<file path="src/rtl/cpu_run_monitor_pkg.sv">
// Shared definitions for the CPU run monitor.
// Holds the run-controller state encoding and the default channel width so
// the top level, its sub-module and any neighbouring blocks agree on them.
package cpu_run_monitor_pkg;

  // State codes are fixed so that external tools can decode the state.
  typedef enum logic [1:0] {
    ST_HOLD    = 2'd0,
    ST_RUN     = 2'd1,
    ST_DONE    = 2'd2,
    ST_TIMEOUT = 2'd3
  } run_state_t;

  localparam int DEFAULT_DATA_W = 32;

  // Width needed to hold any value 0..max_val (never less than one bit).
  function automatic int count_width(input int max_val);
    return (max_val < 2) ? 1 : $clog2(max_val + 1);
  endfunction

endpackage

</file>
<file path="src/rtl/cpu_run_monitor_stability.sv">
// Stability detector for the CPU run monitor.
// Remembers the previous sample of all watched channels and counts how many
// consecutive samples matched it. 'stable' pulses in the cycle where the
// STABLE_CYCLES-th identical sample arrives.
// Ports:
//   clk    in  1      clock, posedge
//   clear  in  1      synchronous clear of history (reset or not running)
//   sample in  WIDTH  all watched channels, packed
//   stable out 1      combinational pulse: finish condition met this cycle
module stability_detector
  import cpu_run_monitor_pkg::*;
#(
  parameter int WIDTH         = 64,
  parameter int STABLE_CYCLES = 16
) (
  input  logic             clk,
  input  logic             clear,
  input  logic [WIDTH-1:0] sample,
  output logic             stable
);

  // Counter only ever reaches STABLE_CYCLES-1 before the run leaves RUN.
  localparam int SC_W = count_width(STABLE_CYCLES);

  logic [WIDTH-1:0] prev;
  logic             prev_valid;
  logic [SC_W-1:0]  stable_cnt;
  logic             eq;

  // The very first sample has nothing to compare against, so it never
  // counts as stable.
  assign eq     = prev_valid && (sample == prev);
  assign stable = eq && (stable_cnt == SC_W'(STABLE_CYCLES - 2));

  always_ff @(posedge clk) begin
    if (clear) begin
      prev       <= '0;
      prev_valid <= 1'b0;
      stable_cnt <= '0;
    end else begin
      prev       <= sample;
      prev_valid <= 1'b1;
      stable_cnt <= eq ? stable_cnt + SC_W'(1) : '0;
    end
  end

endmodule

</file>
<file path="src/rtl/cpu_run_monitor.sv">
// CPU run controller / monitor.
// Holds the CPU core in reset for RST_HOLD cycles, then lets it run while
// counting cycles and watching NUM_CH result registers. When all channels
// hold steady for STABLE_CYCLES samples the run is finished and the final
// values are compared with expect_val; if the budget of MAX_CYCLES runs out
// first, a timeout is flagged instead.
// Ports:
//   Clk           in   1              clock, posedge
//   Reset         in   1              synchronous, active-high
//   watch         in   NUM_CH*DATA_W  watched channels, ch i at [i*DATA_W +: DATA_W]
//   expect_val    in   NUM_CH*DATA_W  expected final values, same packing
//   core_rst      out  1              reset to the CPU core
//   running       out  1              high while the core runs
//   done          out  1              sticky: finish condition met
//   pass          out  1              sticky: finished and all channels matched
//   timeout       out  1              sticky: budget exhausted without finish
//   mismatch_mask out  NUM_CH         per-channel mismatch at finish
//   cycle_count   out  CNT_W          run cycles elapsed, frozen afterwards
module cpu_run_monitor
  import cpu_run_monitor_pkg::*;
#(
  parameter int NUM_CH        = 2,
  parameter int DATA_W        = DEFAULT_DATA_W,
  parameter int CNT_W         = 32,
  parameter int RST_HOLD      = 4,
  parameter int STABLE_CYCLES = 16,
  parameter int MAX_CYCLES    = 10000,
  parameter int HALT_ON_DONE  = 1
) (
  input  logic                     Clk,
  input  logic                     Reset,
  input  logic [NUM_CH*DATA_W-1:0] watch,
  input  logic [NUM_CH*DATA_W-1:0] expect_val,
  output logic                     core_rst,
  output logic                     running,
  output logic                     done,
  output logic                     pass,
  output logic                     timeout,
  output logic [NUM_CH-1:0]        mismatch_mask,
  output logic [CNT_W-1:0]         cycle_count
);

  localparam int HOLD_W = count_width(RST_HOLD);
  localparam logic HALT = (HALT_ON_DONE != 0);

  run_state_t        state;
  run_state_t        state_next;
  logic [HOLD_W-1:0] hold_cnt;
  logic              stable;
  logic              budget_hit;
  logic [NUM_CH-1:0] ch_diff;

  // History is discarded whenever the core is not running, so every run
  // starts its stability count from scratch.
  stability_detector #(
    .WIDTH         (NUM_CH * DATA_W),
    .STABLE_CYCLES (STABLE_CYCLES)
  ) u_stable (
    .clk    (Clk),
    .clear  (Reset || (state != ST_RUN)),
    .sample (watch),
    .stable (stable)
  );

  // Per-channel comparison of the live values against the expected ones;
  // only captured on the cycle the run finishes.
  for (genvar i = 0; i < NUM_CH; i++) begin : g_cmp
    assign ch_diff[i] = (watch[i*DATA_W +: DATA_W] != expect_val[i*DATA_W +: DATA_W]);
  end

  // This cycle is the last one the budget allows.
  assign budget_hit = (cycle_count == CNT_W'(MAX_CYCLES - 1));

  // State register.
  always_ff @(posedge Clk) begin
    if (Reset) begin
      state <= ST_HOLD;
    end else begin
      state <= state_next;
    end
  end

  // Next-state logic. Finishing is checked before the budget so that a
  // finish landing on the final budget cycle still counts as done.
  always_comb begin
    state_next = state;
    case (state)
      ST_HOLD: if (hold_cnt == HOLD_W'(RST_HOLD - 1)) state_next = ST_RUN;
      ST_RUN: begin
        if (stable) begin
          state_next = ST_DONE;
        end else if (budget_hit) begin
          state_next = ST_TIMEOUT;
        end
      end
      default: state_next = state;
    endcase
  end

  // Registered outputs and counters, all derived from the upcoming state so
  // they line up with the state register.
  always_ff @(posedge Clk) begin
    if (Reset) begin
      hold_cnt      <= '0;
      core_rst      <= 1'b1;
      running       <= 1'b0;
      done          <= 1'b0;
      pass          <= 1'b0;
      timeout       <= 1'b0;
      mismatch_mask <= '0;
      cycle_count   <= '0;
    end else begin
      if (state == ST_HOLD) begin
        hold_cnt <= hold_cnt + HOLD_W'(1);
      end
      if (state == ST_RUN) begin
        cycle_count <= cycle_count + CNT_W'(1);
        if (stable) begin
          done          <= 1'b1;
          mismatch_mask <= ch_diff;
          pass          <= ~|ch_diff;
        end else if (budget_hit) begin
          timeout <= 1'b1;
        end
      end
      running  <= (state_next == ST_RUN);
      core_rst <= (state_next == ST_HOLD) ||
                  (((state_next == ST_DONE) || (state_next == ST_TIMEOUT)) && HALT);
    end
  end

endmodule

</file>
<file path="config.mk">
export PLATFORM = asap7
export DESIGN_NAME = cpu_run_monitor
export DESIGN_NICKNAME = d
export VERILOG_FILES = /design/src/rtl/cpu_run_monitor_pkg.sv /design/src/rtl/cpu_run_monitor_stability.sv /design/src/rtl/cpu_run_monitor.sv
export SDC_FILE = /design/constraint.sdc
export NUM_CORES = 1
export LEC_CHECK = 0
export BUFFER_PORTS_ARGS = -buffer_cell BUFx4_ASAP7_75t_R
export CORE_UTILIZATION = 55
export CORNER = BC
export CTS_CLUSTER_DIAMETER = 10
export DETAILED_ROUTE_END_ITERATION = 8
export HOLD_SLACK_MARGIN = 15.0
export PLACE_DENSITY = 0.8
export SYNTH_ARGS = -nofsm -noshare
export SYNTH_HDL_FRONTEND = slang
export SYNTH_SLANG_ARGS = --single-unit
</file>
<file path="constraint.sdc">
# times in ps, capacitances in fF
create_clock -name Clk -period 290 [get_ports Clk]
set_clock_uncertainty 20 [all_clocks]
set_input_delay 0 -clock Clk [delete_from_list [all_inputs] [get_ports Clk]]
set_output_delay 0 -clock Clk [all_outputs]
set_load 10 [all_outputs]
</file>
Word-level counts from Yosys, hierarchy flattened
Index checks and enable logic that the tools add are counted.

word-level totals
  output and inout bits = 39
  register bits = 114
  input bits = 130
  word-level logic and storage cells = 45

operators by class
  add/subtract/negate cells = 3
  muxes and demuxes = 5
  bitwise logic cells = 2
  eq/ne operators = 11
  reductions and logical operators = 12

operator list
  operator                                                                  number
  64-bit == test                                                            1
  32-bit inequality test                                                    2
  32-bit by 1-bit adder with 32-bit output (second input constant)          1
  32-bit by 14-bit == test with 1-bit output (second input constant)        1
  2-bit two-way mux                                                         3
  5-bit by 1-bit adder with 5-bit output (second input constant)            1
  5-bit by 4-bit == test with 1-bit output (second input constant)          1
  2-bit by 1-bit == test with 1-bit output (second input constant)          2
  2-bit == test (second input constant)                                     2
  2-bit zero test                                                           2
  2-bit case mux with 2 select lines                                        1
  2-bit OR reduction                                                        2
  3-bit by 1-bit adder with 3-bit output (second input constant)            1
  3-bit by 2-bit == test with 1-bit output (second input constant)          1
  1-bit logical OR                                                          3
  3-bit AND reduction                                                       1
  1-bit logical AND                                                         2
  2-bit by 1-bit inequality test with 1-bit output (second input constant)  1
  1-bit NOT                                                                 2
  2-bit AND reduction                                                       1
  1-bit zero test                                                           1
  1-bit two-way mux                                                         1

Depth between registers and ports, before layout
Gate-level depths: netlist of the first run.

  word-level depth = 8
  gate-level depth with buffers = 8
  gate-level depth less buffers = 6

Cells and area by module
From an unflattened synthesis of the first run, not the netlist that was laid out.

second synthesis, totals
  cell total of the unflattened synthesis = 593
  area total of the unflattened synthesis = 84.389 um^2

by module, submodules not included
  module              area an instance (um^2)  cells an instance  sequential area each (um^2)  instances
  cpu_run_monitor     43.201                   336                12.830                       1
  stability_detector  41.188                   257                20.412                       1

Worst setup path after synthesis of the first run
No wires, ideal clock.

  path type = reg2reg
  start = register cycle_count[1]
  end = register cycle_count[31]
  library setup time = 14.9 ps
  stages on the path, launching flop included = 9
  clock period less this slack = 257.2 ps
  required time = 255.1 ps
  slack = 32.8 ps
  path buffers = 2
  data arrival time = 222.3 ps
  cell sequence = DFFHQNx1 -> OR2x2 -> OR5x1 -> BUFx6f -> OR5x1 -> BUFx3 -> OR4x1 -> XNOR2x1 -> AND2x4

between the ends
  cells in the longest elaborated chain, start to end = 1

RTL lines
  what                                      line                    RTL
  from (decl)                               cpu_run_monitor.sv:40   output logic [CNT_W-1:0] cycle_count
  from (signal assigned)                    cpu_run_monitor.sv:117  cycle_count <= cycle_count + CNT_W'(1);
  32-bit by 1-bit adder with 32-bit output  cpu_run_monitor.sv:117

No other way between the ends.
A chain may end at the register's enable or synchronous reset.

Worst setup path in the final report of the first run
  start = register state[1]
  end = register cycle_count[18]

between the ends
  cells in the longest elaborated chain, start to end = 1

RTL lines
  what                                      line                    RTL
  from (decl)                               cpu_run_monitor.sv:46   run_state_t state;
  from (signal assigned)                    cpu_run_monitor.sv:79   state <= state_next;
  2-bit by 1-bit == test with 1-bit output  cpu_run_monitor.sv:116  if (state == ST_RUN) begin

No other way between the ends.

==> results of run 1 <==
[stage by stage]
| stage | area (µm²) | util, % | worst slack (ps) | total power, mW |
|---|---|---|---|---|
| after floorplan | 92.63 | - | 32.80 | 0.7767 |
| after global placement | 111.5 | 68.09 | 30.87 | 0.8735 |
| after detailed placement | 111.5 | 68.09 | 26.71 | 0.8753 |
| after CTS | 130.4 | 79.65 | 30.60 | 1.577 |
| after global routing | 147.4 | 90.02 | 21.43 | 1.703 |
| final | 147.4 | 90.02 | 25.41 | 1.682 |
[sequential cells by signal (all words and copies together) (netlist names)]
register,cells
state,2
hold_cnt,3
running,1
u_stable.prev,64
core_rst,1
done,1
cycle_count,32
pass,1
mismatch_mask,2
timeout,1
u_stable.prev_valid,1
u_stable.stable_cnt,5
[critical path, stage by stage (launching register included)]
cell      delay, ps
DFFHQNx1         51
INVx1            23
OR5x1            43
OR3x1            43
OR5x1            39
XNOR2x2          22
AND2x2           14
[repair_timing]
| item | CTS | global route |
|---|---|---|
| endpoints found under the setup margin | 0 | 0 |
| hold buffers | 194 | 233 |
| hold endpoints to repair | 114 | 73 |
| gates resized for setup | 0 | 0 |
[routing by layer]
metal	GRT usage [%]	vias up	wire length, µm	share of wire, %
M1	-	3527	-	-
M4	4.508	338	483	13
M3	28.14	1133	1943	51
M2	28.42	5071	974	26
M5	5.344	6	374	9.9
M7	0	-	12	0.32
M6	0	6	4	0.11
[power breakdown]
part	switching [mW]	internal [mW]	total, mW
combinational	0.139	0.235	0.375
sequential	0.00939	0.612	0.622
clock	0.259	0.427	0.686
[kinds of logic after synthesis]
group	Yosys count	share of synthesized area, %
and+or+nand+nor	327	33.32
AOI/OAI and AO/OA	51	7.288
xor gates and xnor gates	109	18.94
buffers and inverters	80	4.565
DFF	114	35.89
[area by class of cell]
| cell class | count | area (µm²) | area share (%) |
|---|---|---|---|
| Inverter | 58 | 2.537 | 1.721 |
| Sequential cell | 114 | 33.24 | 22.55 |
| Timing Repair Buffer | 603 | 48.97 | 33.22 |
| Multi-Input combinational cell | 487 | 55.16 | 37.41 |
| Tap cell | 94 | 2.741 | 1.859 |
| Clock inverter | 3 | 0.2187 | 0.1483 |
| Clock buffer | 26 | 4.564 | 3.095 |
[worst min path at each step]
stage                              endpoint  slack (ps)  cells after the start
4_1_cts        u_stable.prev[54]$_SDFF_PP0_         -56                      2
2_1_floorplan   u_stable.prev[0]$_SDFF_PP0_         -17                      1
3_3_place_gp            state[1]$_SDFF_PP0_          -2                      2
6_report       u_stable.prev[54]$_SDFF_PP0_         -19                      5
5_1_grt        u_stable.prev[54]$_SDFF_PP0_         -22                      5
3_5_place_dp            state[1]$_SDFF_PP0_          -2                      2
[placed cells by master (no fill, tap or decap), drive strengths merged, types with 2 or more instances in the layout]
cell    synthesis  final
NOR3            2      2
AND2          102    102
OR5            13     13
XNOR2          78     78
DFFHQN        114    114
NAND2          28     28
AO221           4      4
INV            58     61
AO21            4      4
AOI21           2      2
AOI22           7      7
OR2            17     17
AND5           14     14
OR4            21     21
AND3           25     25
OAI21           8      8
OAI22           6      6
NOR2           28     28
BUF            22    629
OR3            31     31
NAND3           4      4
XOR2           31     31
OA211           4      4
OA22            3      3
AO22            9      9
AND4           42     42
==> run_results.csv, run 1 <==
group,metric,value,unit
run_status,status,"finished with violations",
run_status,violations,"hold timing",
placed_design,placedCellCount,929,
global_route,grt-ovfl-total,0,
layout,nFillCells,419,
power_and_ir_drop,irDropWorstVdd,5.788,mV
sta,tns,0,ps
global_route,grt_max_degree,39,
worst_setup_path,critPathMaxFanout,9,
route,wl_per_cell,2.739,µm
synthesis,synthTopCellsByArea,"DFFHQNx1, XNOR2x2, AND2x2, XOR2x2, AND4x1",
global_route,grt_pass1_vias,7900,
worst_setup_path,worstPathArrival,298,ps
synthesis,syn-num-nets,811,
power_and_ir_drop,p_per_area,11410,mW/mm²
synthesis,ys_types,34,
clocking,cts_max_level,4,
route,firstDrtPassIters,4,
placed_design,io_buffers,168,
worst_setup_path,crit_path_start,"state[1]$_SDFF_PP0_",
route,drtIter0Drc,299,
route,avgViaCountPerCell,7.279,
layout,layout.cells.non_filler,1385,
floorplan,rows,47,
synthesis,seq_area_frac_synth,35.89,%
clocking,cts_buffer_depth,2,
route,route.vias.total,10080,
synthesis,synth_most_common_cell,"DFFHQNx1",
worst_setup_path,reg2reg_depth,6,
clocking,numCtsBuffers,17,
sta,rsz0062_at_grt,"no",
sta,hold_viol,6,
global_route,track_usage,13.64,%
floorplan,dieArea,224.3,µm²
layout,nets,1411,
clocking,clock_sinks,114,
worst_setup_path,worst_setup_path_start_kind,"flop",
sta,slew-limit-headroom,75.77,%
worst_setup_path,endpoint,"cycle_count[18]$_SDFFE_PP0P_",
power_and_ir_drop,p_leak,102.4,nW
clocking,clk_latency,62,ps
sta,slew_viol_final,0,
sta,timing.hold.ws,-18.99,ps
route,ant_nets,0,
flow_run,max-cap-violations,0,
synthesis,async_reset_ff_share,0,%
layout,area_delta_synth_final,59.17,%
floorplan,die_x,14.98,µm
floorplan,ioPinCount,169,
clocking,postCtsSetupRepairBufs,0,
synthesis,synth_seq_cells,114,
route,wl,3793,µm
synthesis,yosysWarnings,1,
worst_setup_path,crit_path_end_kind,"flop",
floorplan,die_h,14.98,µm
synthesis,avgSynthCellArea,0.1360,µm²
sta,timing.final.crit_share,91.24,%
clocking,clockRootBuffer,"BUFx4",
synthesis,yosys.area.top_type,"DFFHQNx1",
synthesis,synthFlopType,"DFFHQNx1",
synthesis,synthCells,681,
worst_setup_path,crit_required,324,ps
sta,max_slew.worst_pin.slew,77.53,ps
floorplan,start_util,56.56,%
sta,fmax,3.779,GHz
worst_setup_path,ff2ff_setup_slack,25,ps
sta,fin_crit,264.6,ps
placed_design,gp_congestion,0.5894,
min_path,min_path_type,"primary input to flop",
worst_setup_path,r2r-end,"cycle_count[18]$_SDFFE_PP0P_",
placed_design,dpl.hpwl,1760,µm
layout,layout-drive-gt1-share,67.08,%
clocking,cts_tree,"done",
clocking,clk_pin_slew,10,ps
synthesis,synth_common_cells,"DFFHQNx1, AND2x2, XNOR2x2, INVx1, AND4x1",
floorplan,coreArea,163.8,µm²
route,drc_errors,0,
synthesis,synth_top_area_share,35.89,%
worst_setup_path,crit_type,"flop to flop",
layout,antenna_cells,0,
sta,final-setup-viol-count,0,
worst_setup_path,timing.rr.start,"state[1]$_SDFF_PP0_",
min_path,min-delay-start,"watch[54]",
global_route,grt_pass1_wl,3889,µm
synthesis,synth_area,92.63,µm²
Power figures use the tool's default switching activity.
==> inputs of run 2 (changes only) <==
CORE_UTILIZATION = 25   (was 55)
PLACE_DENSITY = 0.43   (was 0.8)
SLEW_MARGIN = 0   (was not set)
==> run_results.csv, run 2 (synthesis gave the netlist of run 1 again) <==
group,metric,value,unit
worst_setup_path,crit_path_end_kind,"flop",
worst_setup_path,ff2ff_setup_slack,25,ps
worst_setup_path,critPathMaxFanout,5,
worst_setup_path,r2r-end,"mismatch_mask[1]$_SDFFE_PP0P_",
placed_design,place_area,113.3,µm²
power_and_ir_drop,p_per_area,11530,mW/mm²
route,drtIter0Drc,145,
sta,final-setup-viol-count,0,
run_status,violations,"hold timing",
global_route,grt_pass1_wl,4068,µm
sta,timing.final.crit_share,91.37,%
layout,antenna_cells,0,
worst_setup_path,crit_required,322,ps
floorplan,die_h,21.25,µm
route,drc_errors,0,
run_status,status,"finished with violations",
worst_setup_path,timing.rr.start,"u_stable.prev[7]$_SDFF_PP0_",
layout,largest_reg_flops,64,
clocking,cts_buffer_depth,2,
route,route.vias.total,8610,
clocking,cts_tree,"done",
floorplan,die_x,21.25,µm
floorplan,dieArea,451.5,µm²
layout,area_delta_synth_final,63.87,%
sta,timing.hold.ws,-14.43,ps
route,wl,2972,µm
layout,nets,1440,
clocking,clock_sinks,114,
worst_setup_path,path_cells,"AND2x2 > OR4x1 > OR4x1 > OR4x1 > OR5x1 > BUFx2 > OAI21x1 > BUFx2",
sta,hold_viol,2,
floorplan,coreArea,362.3,µm²
floorplan,rows,70,
worst_setup_path,worst_setup_path_start_kind,"flop",
sta,tns,0,ps
route,wl_per_cell,2.031,µm
route,m3_length,1461,µm
layout,regMostFlops,"u_stable.prev",
layout,nFillCells,1859,
layout,top_regs,"u_stable.prev: 64 flops, cycle_count: 32 flops, u_stable.stable_cnt: 5 flops",
floorplan,ioPinCount,169,
global_route,grt_pass1_vias,7619,
global_route,grt_max_degree,66,
layout,final_cell_mix,"BUFx2, BUFx4, DFFHQNx1, AND2x2, XNOR2x2",
worst_setup_path,crit_path_top_delay_cell,"DFFHQNx1",
route,avgViaCountPerCell,5.885,
placed_design,dpl_worst_slack,27.90,ps
worst_setup_path,cpMostUsedCell,"OR4x1",
clocking,clk_latency,63,ps
layout,layout-drive-gt1-share,67.88,%
sta,fin_crit,265.0,ps
sta,fmax,3.774,GHz
route,drt-m2-wl,1196,µm
power_and_ir_drop,irDropWorstVdd,4.766,mV
layout,fin_area,151.8,µm²
clocking,clockRootBuffer,"BUFx4",
placed_design,io_buffers,168,
sta,slew-limit-headroom,71.49,%
placed_design,dpl.hpwl,2101,µm
worst_setup_path,crit_type,"flop to flop",
min_path,min-delay-start,"watch[16]",
worst_setup_path,worstPathArrival,297,ps
global_route,track_usage,7.364,%
sta,rsz0062_at_grt,"no",
power_and_ir_drop,p_leak,105.1,nW
layout,layout_commonest_cell,"BUFx2",
clocking,cts_max_level,4,
flow_run,max-cap-violations,0,
min_path,hold_end,"u_stable.prev[16]$_SDFF_PP0_",
worst_setup_path,slowest_delay,49,ps
min_path,min_path_cells,5,
sta,max_slew.worst_pin.slew,91.23,ps
route,ant_nets,0,
clocking,clk_pin_slew,10,ps
global_route,grt-ovfl-total,0,
floorplan,start_util,25.57,%
placed_design,gp_congestion,0.5694,
route,m4_length,169,µm
clocking,postCtsSetupRepairBufs,0,
sta,slew_viol_final,0,
worst_setup_path,reg2reg_depth,8,
sta,fin_ws,25.03,ps
min_path,min_path_type,"primary input to flop",
route,firstDrtPassIters,4,
clocking,numCtsBuffers,17,
==> run 2: cell types whose count changed in the layout (fill, tap and decap cells not counted) <==
cell	change
BUFx3	+3
BUFx24	+1
BUFx4f	+1
BUFx2	+23
INVx3	+2
BUFx6f	+1
BUFx12	+1
==> run 2: repair_timing <==
item	4_1_cts	5_1_grt
gates resized for setup	0	0
hold buffers	206	246
hold endpoints to repair	114	66
==> run 2: how the worst max path moves through the flow <==
stage                     slack (ps)  cells past startpoint                       endpoint                         from
after floorplan                   33                      8   cycle_count[31]$_SDFFE_PP0P_  cycle_count[1]$_SDFFE_PP0P_
after global placement            30                      6   cycle_count[18]$_SDFFE_PP0P_  cycle_count[1]$_SDFFE_PP0P_
after detailed placement          28                      6   cycle_count[18]$_SDFFE_PP0P_  cycle_count[1]$_SDFFE_PP0P_
after CTS                         26                      8  mismatch_mask[1]$_SDFFE_PP0P_  u_stable.prev[7]$_SDFF_PP0_
after global routing              19                      8  mismatch_mask[1]$_SDFFE_PP0P_  u_stable.prev[7]$_SDFF_PP0_
final                             25                      8  mismatch_mask[1]$_SDFFE_PP0P_  u_stable.prev[7]$_SDFF_PP0_
==> run 2: layout make-up <==
type                    instances  area (µm²)  share of cell area (%)
clock buffers                  27       5.205                   3.429
multi-input cells             487       55.16                   36.34
inverters                      58       2.537                   1.671
flip-flops and latches        114       33.24                   21.90
clock inverters                 5      0.3645                  0.2401
repair buffers                632       51.21                   33.73
well taps                     140       4.082                   2.689
==> run 2: power breakdown <==
part | internal, mW | switching, mW
registers | 0.612 | 0.00820
logic | 0.241 | 0.124
clock network | 0.498 | 0.267
total | 1.35 | 0.399
==> run 2: stage by stage <==
step	power, mW	util (%)	hold WS [ps]	instances
after detailed placement	0.8820	31.26	-0.5203	979
after CTS	1.688	36.95	-29.05	1217
after floorplan	0.7767	-	-17.05	681
after global placement	0.8824	31.26	-0.08980	979
after global routing	1.794	41.90	-16.73	1463
final	1.750	41.90	-14.43	1463
==> run 2: routing by layer <==
metal,vias up,GRT usage [%],share of wire [%]
M1,3586,-,-
M2,4573,15.96,40
M3,321,14.74,49
M4,128,2.497,5.7
M5,2,2.724,4.8
M6,0,0,0
M7,-,0,0
==> run 2: worst max-delay path: cells and delay by family, from the launching register on <==
family          cells  cell delay [ps]
simple gates        5              149
flops               1               49
buf+inv             2               30
compound gates      1                5
==> inputs of run 3 (changes only) <==
BUFFER_PORTS_ARGS = -buffer_cell BUFx2_ASAP7_75t_R   (was -buffer_cell BUFx4_ASAP7_75t_R)
CORE_ASPECT_RATIO = 1.25   (was not set)
CORE_MARGIN = 1   (was not set)
==> run_results.csv, run 3 (synthesis gave the netlist of run 1 again) <==
group,metric,value,unit
layout,top_regs,"u_stable.prev: 64 flops, cycle_count: 32 flops, u_stable.stable_cnt: 5 flops",
power_and_ir_drop,irDropWorstVdd,6.198,mV
clocking,numCtsBuffers,17,
sta,fin_crit,258.9,ps
floorplan,start_util,25.29,%
clocking,clockRootBuffer,"BUFx8",
clocking,post_cts_resized,0,
power_and_ir_drop,p_leak,102.3,nW
floorplan,die_x,19.22,µm
placed_design,dpl_worst_slack,28.62,ps
sta,max_slew.worst_pin.slew,90.53,ps
worst_setup_path,crit_type,"flop to flop",
placed_design,placedCellCount,996,
placed_design,gp_congestion,0.5306,
worst_setup_path,worstPathArrival,288,ps
route,wl_per_cell,2.036,µm
route,avgViaCountPerCell,5.867,
layout,antenna_cells,0,
layout,regMostFlops,"u_stable.prev",
sta,fmax,3.863,GHz
flow_run,max-cap-violations,0,
route,firstDrtPassIters,3,
route,drtIter0Drc,136,
global_route,grt_max_degree,63,
sta,slew_viol_final,0,
clocking,clk_latency,61,ps
sta,slew-limit-headroom,71.71,%
clocking,postCtsSetupRepairBufs,0,
sta,timing.hold.ws,14.07,ps
placed_design,dpl.hpwl,2110,µm
sta,timing.final.crit_share,89.27,%
floorplan,coreArea,366.3,µm²
layout,layout_commonest_cell,"BUFx2",
clocking,cts_max_level,4,
layout,largest_reg_flops,64,
route,wl,3018,µm
floorplan,die_h,23.52,µm
sta,hold_viol,0,
global_route,grt_pass1_wl,4133,µm
worst_setup_path,worst_setup_path_start_kind,"flop",
worst_setup_path,critPathMaxFanout,9,
sta,final-setup-viol-count,0,
layout,post-route-util,40.98,%
global_route,grt_pass1_vias,7697,
sta,rsz0062_at_grt,"no",
clocking,clock_sinks,114,
run_status,status,"finished, final reports clean",
clocking,clk_pin_slew,9,ps
layout,nets,1441,
power_and_ir_drop,p_per_area,13730,mW/mm²
floorplan,ioPinCount,169,
layout,area_delta_synth_final,62.03,%
layout,layout.cells.non_filler,1482,
clocking,holdBufCountCts,206,
global_route,track_usage,7.548,%
placed_design,io_buffers,168,
clocking,cts_buffer_depth,2,
layout,final_cell_mix,"BUFx2, DFFHQNx1, AND2x2, XNOR2x2, INVx1",
route,drc_errors,0,
route,route.vias.total,8695,
layout,layout-drive-gt1-share,67.90,%
min_path,min_path_type,"primary input to flop",
global_route,grt-ovfl-total,0,
sta,tns,0,ps
route,ant_nets,0,
layout,nFillCells,1848,
worst_setup_path,crit_path_end_kind,"flop",
worst_setup_path,crit_required,319,ps
clocking,cts_tree,"done",
floorplan,dieArea,452.0,µm²
sta,fin_ws,31.13,ps
floorplan,rows,79,
run 3: where the power goes:
part / total (mW) / internal [mW] / switching [mW]
logic: 0.343 / 0.217 / 0.126
registers: 0.622 / 0.614 / 0.00784
clock network: 1.10 / 0.786 / 0.311
run 3: per-stage QoR:
step,power [mW],cell area [µm²]
finish,2.061,150.1
global route,2.106,150.1
CTS,1.998,132.0
detailed placement,0.8588,108.8
global placement,0.8589,108.8
floorplan,0.7767,92.63
run 3: per-layer routing:
metal / global-route usage (%) / wire (µm) / vias up
M1: - / - / 3590
M2: 14.87 / 1096 / 4657
M3: 16.83 / 1640 / 350
M4: 2.339 / 170 / 98
M5: 2.447 / 110 / 0
M6: 0 / 0 / 0
M7: 0 / 0 / -
run 3: path summary, 6_finish.rpt:
check	endpoint	slack, ps	cells after the start	startpoint
worst min register to register	done$_SDFFE_PP0P_	27	2	done$_SDFFE_PP0P_
worst min-delay path	u_stable.prev[1]$_SDFF_PP0_	14	8	watch[1]
worst max register to register	cycle_count[18]$_SDFFE_PP0P_	31	6	state[1]$_SDFF_PP0_
worst max-delay path	cycle_count[18]$_SDFFE_PP0P_	31	6	state[1]$_SDFF_PP0_
run 3: critical path: stages (launching register included):
cell	delay (ps)
DFFHQNx1	48
INVx1	20
OR5x1	41
OR3x1	43
OR5x1	38
XNOR2x2	21
AND2x2	14
run 3: final cells by class:
| class | instances | area, µm² | area share (%) |
|---|---|---|---|
| clock inverters | 3 | 0.2187 | 0.1457 |
| inverters | 58 | 2.537 | 1.690 |
| flip-flops and latches | 114 | 33.24 | 22.15 |
| repair buffers | 633 | 46.36 | 30.89 |
| multi-input cells | 487 | 55.16 | 36.75 |
| well taps | 158 | 4.607 | 3.070 |
| clock buffers | 29 | 7.961 | 5.304 |
